## config.mk

```make
export PLATFORM = ihp-sg13g2
export DESIGN_NAME = uart_rx
export DESIGN_NICKNAME = d
export VERILOG_FILES = /design/src/rtl/uart_pkg.sv /design/src/rtl/uart_rx_sync2.sv /design/src/rtl/uart_rx.sv
export SDC_FILE = /design/constraint.sdc
export NUM_CORES = 1
export LEC_CHECK = 0
export BUFFER_PORTS_ARGS = -buffer_cell sg13g2_buf_2
export CORE_UTILIZATION = 57
export DETAILED_ROUTE_END_ITERATION = 8
export GPL_ROUTABILITY_DRIVEN = 0
export PLACE_DENSITY = 0.86
export SKIP_LAST_GASP = 1
export SYNTH_ARGS = -nofsm -noshare
export SYNTH_HDL_FRONTEND = slang
export SYNTH_HIERARCHICAL = 1
export SYNTH_SLANG_ARGS = --single-unit
```

## constraint.sdc

```tcl
create_clock -name clk50 -period 1.5 [get_ports clk50]
set_clock_uncertainty 0.2 [all_clocks]
set_input_delay 0.075 -clock clk50 [delete_from_list [all_inputs] [get_ports clk50]]
set_output_delay 0.075 -clock clk50 [all_outputs]
set_load 0.005 [all_outputs]
```

## src/rtl/uart_pkg.sv

```systemverilog
// Shared UART receive types and defaults.
// UART_RX_PARITY_EN adds the PARITY state (even parity).
package uart_pkg;

  localparam int DEF_DATA_BITS  = 8;
  localparam int DEF_OVERSAMPLE = 16;

  // Expected parity bit equals XOR of the data bits XOR this constant (0 = even).
  localparam logic PARITY_ODD = 1'b0;

  typedef enum logic [2:0] {
    ST_IDLE,
    ST_START,
    ST_DATA,
`ifdef UART_RX_PARITY_EN
    ST_PARITY,
`endif
    ST_STOP,
    ST_BREAK
  } rx_state_t;

endpackage

```

## src/rtl/uart_rx_sync2.sv

```systemverilog
// Two-flop synchronizer for one asynchronous input; RESET_VAL sets both flops in reset.
module sync2 #(
  parameter logic RESET_VAL = 1'b1
) (
  input  logic clk50,
  input  logic reset,
  input  logic d,
  output logic q
);

  logic meta;

  always_ff @(posedge clk50 or posedge reset) begin
    if (reset) begin
      meta <= RESET_VAL;
      q    <= RESET_VAL;
    end else begin
      meta <= d;
      q    <= meta;
    end
  end

endmodule

```

## src/rtl/uart_rx.sv

```systemverilog
// Oversampling UART receiver, LSB first, advancing only on tick.
// Optional even-parity bit and parity_err output with UART_RX_PARITY_EN.
//
// state  | meaning
// IDLE   | line idle, waiting for a low sample
// START  | counting to mid start bit to reject glitches
// DATA   | sampling DATA_BITS data bits at bit centres
// PARITY | sampling the parity bit (UART_RX_PARITY_EN only)
// STOP   | sampling the stop bit, reporting the frame
// BREAK  | stop bit was low; waiting for the line to return high
module uart_rx
  import uart_pkg::*;
#(
  parameter int DATA_BITS  = DEF_DATA_BITS,
  parameter int OVERSAMPLE = DEF_OVERSAMPLE
) (
  input  logic                 clk50,
  input  logic                 reset,
  input  logic                 tick,
  input  logic                 rx,
  output logic [DATA_BITS-1:0] data,
  output logic                 data_valid,
  output logic                 frame_err,
`ifdef UART_RX_PARITY_EN
  output logic                 parity_err,
`endif
  output logic                 busy
);

  localparam int CW = $clog2(OVERSAMPLE);
  localparam int BW = $clog2(DATA_BITS + 1);
  localparam logic [CW-1:0] MID  = CW'(OVERSAMPLE / 2 - 1);
  localparam logic [CW-1:0] LAST = CW'(OVERSAMPLE - 1);
  localparam logic [BW-1:0] BIT_LAST = BW'(DATA_BITS - 1);

  logic rx_s;
  rx_state_t state, state_n;
  logic [CW-1:0] cnt, cnt_n;
  logic [BW-1:0] bit_idx, bit_n;
  logic [DATA_BITS-1:0] shreg, shreg_n, data_n;
  logic dv_n, fe_n;
`ifdef UART_RX_PARITY_EN
  logic par_bit, par_n, pe_n;
`endif

  sync2 #(.RESET_VAL(1'b1)) u_sync (
    .clk50 (clk50),
    .reset (reset),
    .d     (rx),
    .q     (rx_s)
  );

  always_ff @(posedge clk50 or posedge reset) begin
    if (reset) begin
      state      <= ST_IDLE;
      cnt        <= '0;
      bit_idx    <= '0;
      shreg      <= '0;
      data       <= '0;
      data_valid <= 1'b0;
      frame_err  <= 1'b0;
`ifdef UART_RX_PARITY_EN
      par_bit    <= 1'b0;
      parity_err <= 1'b0;
`endif
    end else begin
      state      <= state_n;
      cnt        <= cnt_n;
      bit_idx    <= bit_n;
      shreg      <= shreg_n;
      data       <= data_n;
      data_valid <= dv_n;
      frame_err  <= fe_n;
`ifdef UART_RX_PARITY_EN
      par_bit    <= par_n;
      parity_err <= pe_n;
`endif
    end
  end

  // Pulse outputs default low every cycle, so they stay one clk50 wide at any tick rate.
  always_comb begin
    state_n = state;
    cnt_n   = cnt;
    bit_n   = bit_idx;
    shreg_n = shreg;
    data_n  = data;
    dv_n    = 1'b0;
    fe_n    = 1'b0;
`ifdef UART_RX_PARITY_EN
    par_n   = par_bit;
    pe_n    = 1'b0;
`endif
    if (tick) begin
      case (state)
        ST_IDLE: begin
          if (!rx_s) begin
            state_n = ST_START;
            cnt_n   = '0;
          end
        end
        ST_START: begin
          if (cnt == MID) begin
            cnt_n   = '0;
            bit_n   = '0;
            state_n = rx_s ? ST_IDLE : ST_DATA;
          end else begin
            cnt_n = cnt + 1'b1;
          end
        end
        ST_DATA: begin
          if (cnt == LAST) begin
            cnt_n   = '0;
            shreg_n = {rx_s, shreg[DATA_BITS-1:1]};
            bit_n   = bit_idx + 1'b1;
            if (bit_idx == BIT_LAST) begin
`ifdef UART_RX_PARITY_EN
              state_n = ST_PARITY;
`else
              state_n = ST_STOP;
`endif
            end
          end else begin
            cnt_n = cnt + 1'b1;
          end
        end
`ifdef UART_RX_PARITY_EN
        ST_PARITY: begin
          if (cnt == LAST) begin
            cnt_n   = '0;
            par_n   = rx_s;
            state_n = ST_STOP;
          end else begin
            cnt_n = cnt + 1'b1;
          end
        end
`endif
        ST_STOP: begin
          if (cnt == LAST) begin
            cnt_n = '0;
            if (rx_s) begin
              state_n = ST_IDLE;
`ifdef UART_RX_PARITY_EN
              if (par_bit != ((^shreg) ^ PARITY_ODD)) begin
                pe_n = 1'b1;
              end else begin
                data_n = shreg;
                dv_n   = 1'b1;
              end
`else
              data_n = shreg;
              dv_n   = 1'b1;
`endif
            end else begin
              fe_n    = 1'b1;
              state_n = ST_BREAK;
            end
          end else begin
            cnt_n = cnt + 1'b1;
          end
        end
        ST_BREAK: begin
          if (rx_s) state_n = ST_IDLE;
        end
        default: state_n = ST_IDLE;
      endcase
    end
  end

  assign busy = (state != ST_IDLE);

endmodule

```

==> results of run 1 <==
-- cells in the mapped netlist, types with 2 or more instances --
cell and n:
inv_2 3, a21o_1 3, a21oi_1 6, dfrbpq_1 31, mux2_1 16, nor2_1 8, nand3_1 4, nand2b_1 2
nand4_1 2, nor3_1 4, nand2_1 7, inv_1 7, or2_1 3, a22oi_1 2, o21ai_1 15, buf_4 2
and2_1 3
-- cells by family (layout without fill, tap and decap cells) --
kind of cell              count (synthesis)  count (layout)
DFF                                      31              31
AOI/OAI and AO/OA                        26              26
muxes                                    16              16
buffers and inverters                    13              47
and+or+nand+nor                          37              37
xor gates and xnor gates                  1               1
-- final cells by class --
class	count	area [µm²]
fill	202	1420
timing repair buffer	27	256
clock inverter	1	5.44
inverter	10	59.9
clock buffer	9	81.6
sequential	31	1520
multi-input combinational	80	887
-- what timing repair did --
action                                  CTS  global route
setup buffers                             0             0
endpoints found under the hold margin    10             0
gates resized for setup                   0             1
endpoints found under the setup margin    0             7
hold buffers                              3             0
-- stage by stage --
step | setup slack [ps] | cells | utilization, % | total power [mW]
after floorplan | 257 | 124 | - | 1.51
after global placement | 153 | 145 | 63.1 | 1.57
after detailed placement | 92.7 | 145 | 63.1 | 1.60
after CTS | 83.7 | 158 | 66.3 | 1.89
after global routing | 1.65 | 158 | 66.5 | 1.98
final | 104 | 158 | 66.5 | 1.89
-- worst max-delay path, cell delays in order, from the launching register on --
cell      delay, ps
dfrbpq_1        240
and3_1          170
nand4_1         170
nor4_2          150
buf_4           180
mux2_1          170
-- sequential cells by signal, indices dropped and copies added (netlist names) --
signal       count
state            3
shreg            8
data             8
u_sync/meta      1
data_valid       1
u_sync/q         1
bit_idx          4
frame_err        1
cnt              4
-- power by group through the flow --
stage | Combinational (mW) | Clock, mW | Sequential [mW]
floorplan | 0.202 | 0 | 1.31
global placement | 0.252 | 0 | 1.31
detailed placement | 0.275 | 0 | 1.32
CTS | 0.285 | 0.303 | 1.31
global route | 0.322 | 0.338 | 1.32
finish | 0.284 | 0.294 | 1.31
-- how the worst max path moves through the flow --
stage	to	slack, ps	cells after the start
detailed placement	data[3]	90	5
CTS	data[3]	80	5
global route	data[3]	2	5
finish	data[2]	100	5
floorplan	data[1]	260	5
global placement	data[1]	150	5
-- cells in the final DEF (no fill, tap or decap) --
master,count
dfrbpq_1,31
buf_2,23
mux2_1,16
o21ai_1,15
buf_1,9
inv_1,8
nor2_1,8
nand2_1,7
a21oi_1,6
nand3_1,4
nor3_1,4
and2_1,3
or2_1,3
a21o_1,3
dlygate4sd3_1,3
inv_2,3
nand4_1,2
nand2b_1,2
a22oi_1,2
and3_1,1
nor4_2,1
nand3b_1,1
xnor2_1,1
nor2b_1,1
buf_4,1
-- routing by layer --
metal	global-route usage (%)	vias up	share of wire (%)
Metal4	0.564	0	7.3
Metal1	-	520	-
Metal3	8.64	48	42
Metal5	0	-	0
Metal2	15.0	441	51
==> impl_metrics.tcl, run 1 <==
set metrics [dict create \
    status "finished, violations left" \
    failed_checks "negative hold slack" \
    p_comb_share_pct 15.0 \
    routedWlPerCell_um 24.0 \
    clk_latency_ps 230 \
    drive_gt1_share_pct 17.7 \
    gr-total-overflow 0 \
    finalHoldWorstSlack_ps -3.74 \
    finalSetupViolCount 0 \
    synth_comb_area_leader "simple AND/OR/NAND/NOR gates" \
    fin_crit_ps 1400 \
    power.switching_mw 0.419 \
    hold_start "u_sync/meta" \
    fin_setup_tns_ps 0 \
    cts_tree "built" \
    port_buffers 14 \
    yosysWarnings 4 \
    vias 1009 \
    p_clk_share_pct 15.6 \
    yosysTopAreaCell "dfrbpq_1" \
    placed_cell_area_um2 2670 \
    fmax_mhz 716 \
    ys_seq_elements 31 \
    crit_path_start "cnt[1]" \
    wirelength_um 3790 \
    worstPathArrival_ps 1310 \
    ys_types 23 \
    initial_utilization_pct 59.6 \
    cts_root_buf "buf_2" \
    synth_xor_area_share_pct 0.576 \
    rr_worst_depth 5 \
    die_h_um 101 \
    nets 163 \
    r2r_end "data[2]" \
    drt-metal2-wl_um 1930 \
    vdd_drop_max_v 0.00604 \
    clockBufferDepth 2 \
    drv_slew 0 \
    cp.required_ps 1410 \
    ys_top_cells_by_area "dfrbpq_1 60%, mux2_1 12%, o21ai_1 5.4%" \
    start_kind "register" \
    htree_levels 3 \
    grt_max_degree 9 \
    ys_seq_area_share_pct 60.3 \
    dp_hpwl_um 2910 \
    cp_max_fo 8 \
    synthesis.nets 128 \
    drt_iter0_markers 93 \
    finalInstanceArea_um2 2810 \
    worst_hold_path.endpoint "u_sync/q" \
    r2r_start "cnt[1]" \
    rsz0062_at_grt "false" \
    ys.flop_type "dfrbpq_1" \
    grtUsageTotal_pct 5.82 \
    grt_pass1_wl_um 6530 \
    rows 17 \
    clkTransAtPathRegs_ps 60 \
    route.metal3.wl_um 1580 \
    grt_pass1_vias 1076 \
    taps 0 \
    syn_avg_cell_area_um2 20.3 \
    hp-class "reg2reg" \
    design.portCount 15 \
    whs_path_depth 0 \
    setup.worst_path.class "reg2reg" \
    synth_compound_area_share_pct 9.94 \
    dieArea_um2 10300 \
    synthesis.area_um2 2520 \
    antenna_cells 0 \
    core_um2 4230 \
    cts_made_buffers 9 \
    viasPerCell 6.39 \
    switching_share_pct 22.2 \
    relSlewSlack_pct 89.9 \
    power_density_nw_per_um2 672 \
    wl_metal4_um 277 \
    postSynthCellCount 124 \
    cp-end-kind "register" \
    leakagePower_nw 105 \
    final_hold_viol_count 1 \
    clock-sinks 31 \
    ant_nets 0 \
    drv_fanout 0 \
    period_share_pct 93.0 \
    antenna_found_initial 0 \
    synthMuxAreaShare_pct 11.5 \
    synth_simple_gate_area_share_pct 13.2 \
    regToRegSetupSlack_ps 100 \
    drt_drc_violations_left 0 \
    worst_pin_slew_ps 253 \
    dr.pass1.iters 4 \
    p_seq_share_pct 69.4 \
    yosysTopAreaCellShare_pct 60.3 \
    power.internal_mw 1.47 \
    area_growth_pct 11.5 \
    die_x_um 101 \
    cap_violations 0 \
]
No activity file was read; power rests on OpenSTA's default activity.
==> run 2, diff against run 1 <==
Settings changed: CORE_UTILIZATION 57 to 51, PLACE_DENSITY 0.86 to not set, PLACE_DENSITY_LB_ADDON set to 0.3, RECOVER_POWER set to 100.
Clock period 1.5 ns to 1.2 ns, I/O delays scaled along.
==> impl_metrics.tcl, run 2 (synthesis results as in run 1) <==
set metrics [dict create \
    status "finished, violations left" \
    failed_checks "negative setup slack" \
    clk_latency_ps 220 \
    setup.worst_path.class "reg2reg" \
    total_power_mw 2.75 \
    grt_pass1_vias 1049 \
    wirelength_um 4020 \
    ant_nets 0 \
    taps 0 \
    worst_pin_slew_ps 231 \
    die_x_um 105 \
    vdd_drop_max_v 0.00611 \
    drive_gt1_share_pct 20.2 \
    drv_fanout 0 \
    cp.required_ps 1090 \
    route.metal3.wl_um 1690 \
    period_share_pct 107 \
    hp-class "reg2reg" \
    core_um2 4740 \
    worstPathArrival_ps 1170 \
    drt_iter0_markers 54 \
    rsz0062_at_grt "true" \
    power_density_nw_per_um2 883 \
    cts_root_buf "buf_4" \
    drt-metal2-wl_um 2170 \
    dp_hpwl_um 2880 \
    dr.pass1.iters 4 \
    rows 18 \
    cap_violations 0 \
    final_common_cell "buf_1" \
    nets 182 \
    setup_slack_ps -78.9 \
    die_h_um 105 \
    dieArea_um2 11100 \
    utilization_pct 65.8 \
    cts_tree "built" \
    cts_made_buffers 9 \
    clkTransAtPathRegs_ps 40 \
    routedWlPerCell_um 22.0 \
    grt_pass1_wl_um 6390 \
    reg_top3 "data x8, shreg x8" \
    relSlewSlack_pct 90.8 \
    clock-sinks 31 \
    vias 1064 \
    final_cells 183 \
    initial_utilization_pct 53.2 \
    cp_max_fo 4 \
    grt_max_degree 9 \
    viasPerCell 5.81 \
    antenna_cells 0 \
    gr-total-overflow 0 \
    post-place-ws_ps -52.9 \
    leakagePower_nw 121 \
    drv_slew 0 \
    fin_crit_ps 1280 \
    fmax_mhz 782 \
    start_kind "register" \
    layout_common_cells "37 x buf_1, 24 x dfrbpq_1, 16 x mux2_1, 15 x o21ai_1, 10 x buf_4" \
    design.portCount 15 \
    finalSetupViolCount 14 \
    grtUsageTotal_pct 5.43 \
    cp-end-kind "register" \
    wl_metal4_um 165 \
    htree_levels 3 \
    dp.cells 156 \
    clockBufferDepth 2 \
    final_hold_viol_count 0 \
    antenna_found_initial 0 \
    area_growth_pct 23.7 \
    drt_drc_violations_left 0 \
    regToRegSetupSlack_ps -80 \
    port_buffers 14 \
]
==> run 2: cell count changes in the layout (fill, tap and decap cells not counted), sizes merged <==
cell,before,now
buf,33,58
==> run 2: layout make-up <==
cell class	instances	area, µm²
clock buffer	15	174
clock inverter	1	5.44
fill	231	1620
inverter	10	58.1
multi-input combinational	80	914
sequential	31	1530
timing repair buffer	46	432
==> run 2: path summary, 6_finish.rpt <==
path,depth (start not counted),from,endpoint
worst max register to register,8,cnt[2],state[1]
worst max-delay path,8,cnt[2],state[1]
min in group asynchronous,3,reset,u_sync/meta
worst min-delay path,0,u_sync/meta,u_sync/q
max in group asynchronous,4,reset,data[6]
worst min register to register,0,u_sync/meta,u_sync/q
==> run 2: critical path, cell delays in order (launching register included) <==
cell      delay (ps)
dfrbpq_2         190
buf_1             80
buf_8             70
buf_8             60
nand3_1          130
buf_1            120
a21oi_2          100
nand3_1          110
a22oi_1           90
==> run 2: where the power goes <==
| part | internal [mW] | switching, mW | total, mW |
|---|---|---|---|
| combinational | 0.259 | 0.282 | 0.541 |
| clock | 0.332 | 0.249 | 0.581 |
| sequential | 1.56 | 0.0648 | 1.63 |
| total | 2.16 | 0.596 | 2.75 |
==> run 2: what timing repair did <==
action                                  4_1_cts  5_1_grt
hold buffers                                  3        0
pin swaps                                     0       12
hold endpoints to repair                     16        0
endpoints found under the setup margin       19       25
gates resized for setup                       2       20
setup buffers                                 1        7
==> run 2: routing by layer <==
layer	GRT usage [%]	up-vias	part of all wire, %
Metal1	-	566	-
Metal5	0	-	0
Metal2	14.2	472	54
Metal3	8.28	26	42
Metal4	0	0	4.1
==> run 2: metrics by stage <==
stage / instance area, µm² / hold slack, ps / TNS (ps)
after floorplan: 2520 / -92.2 / -126
after CTS: 3010 / 4.83 / -502
final: 3120 / 4.38 / -723
after global placement: 2770 / -30.2 / -127
after detailed placement: 2770 / -29.1 / -318
after global routing: 3120 / 8.58 / -2480
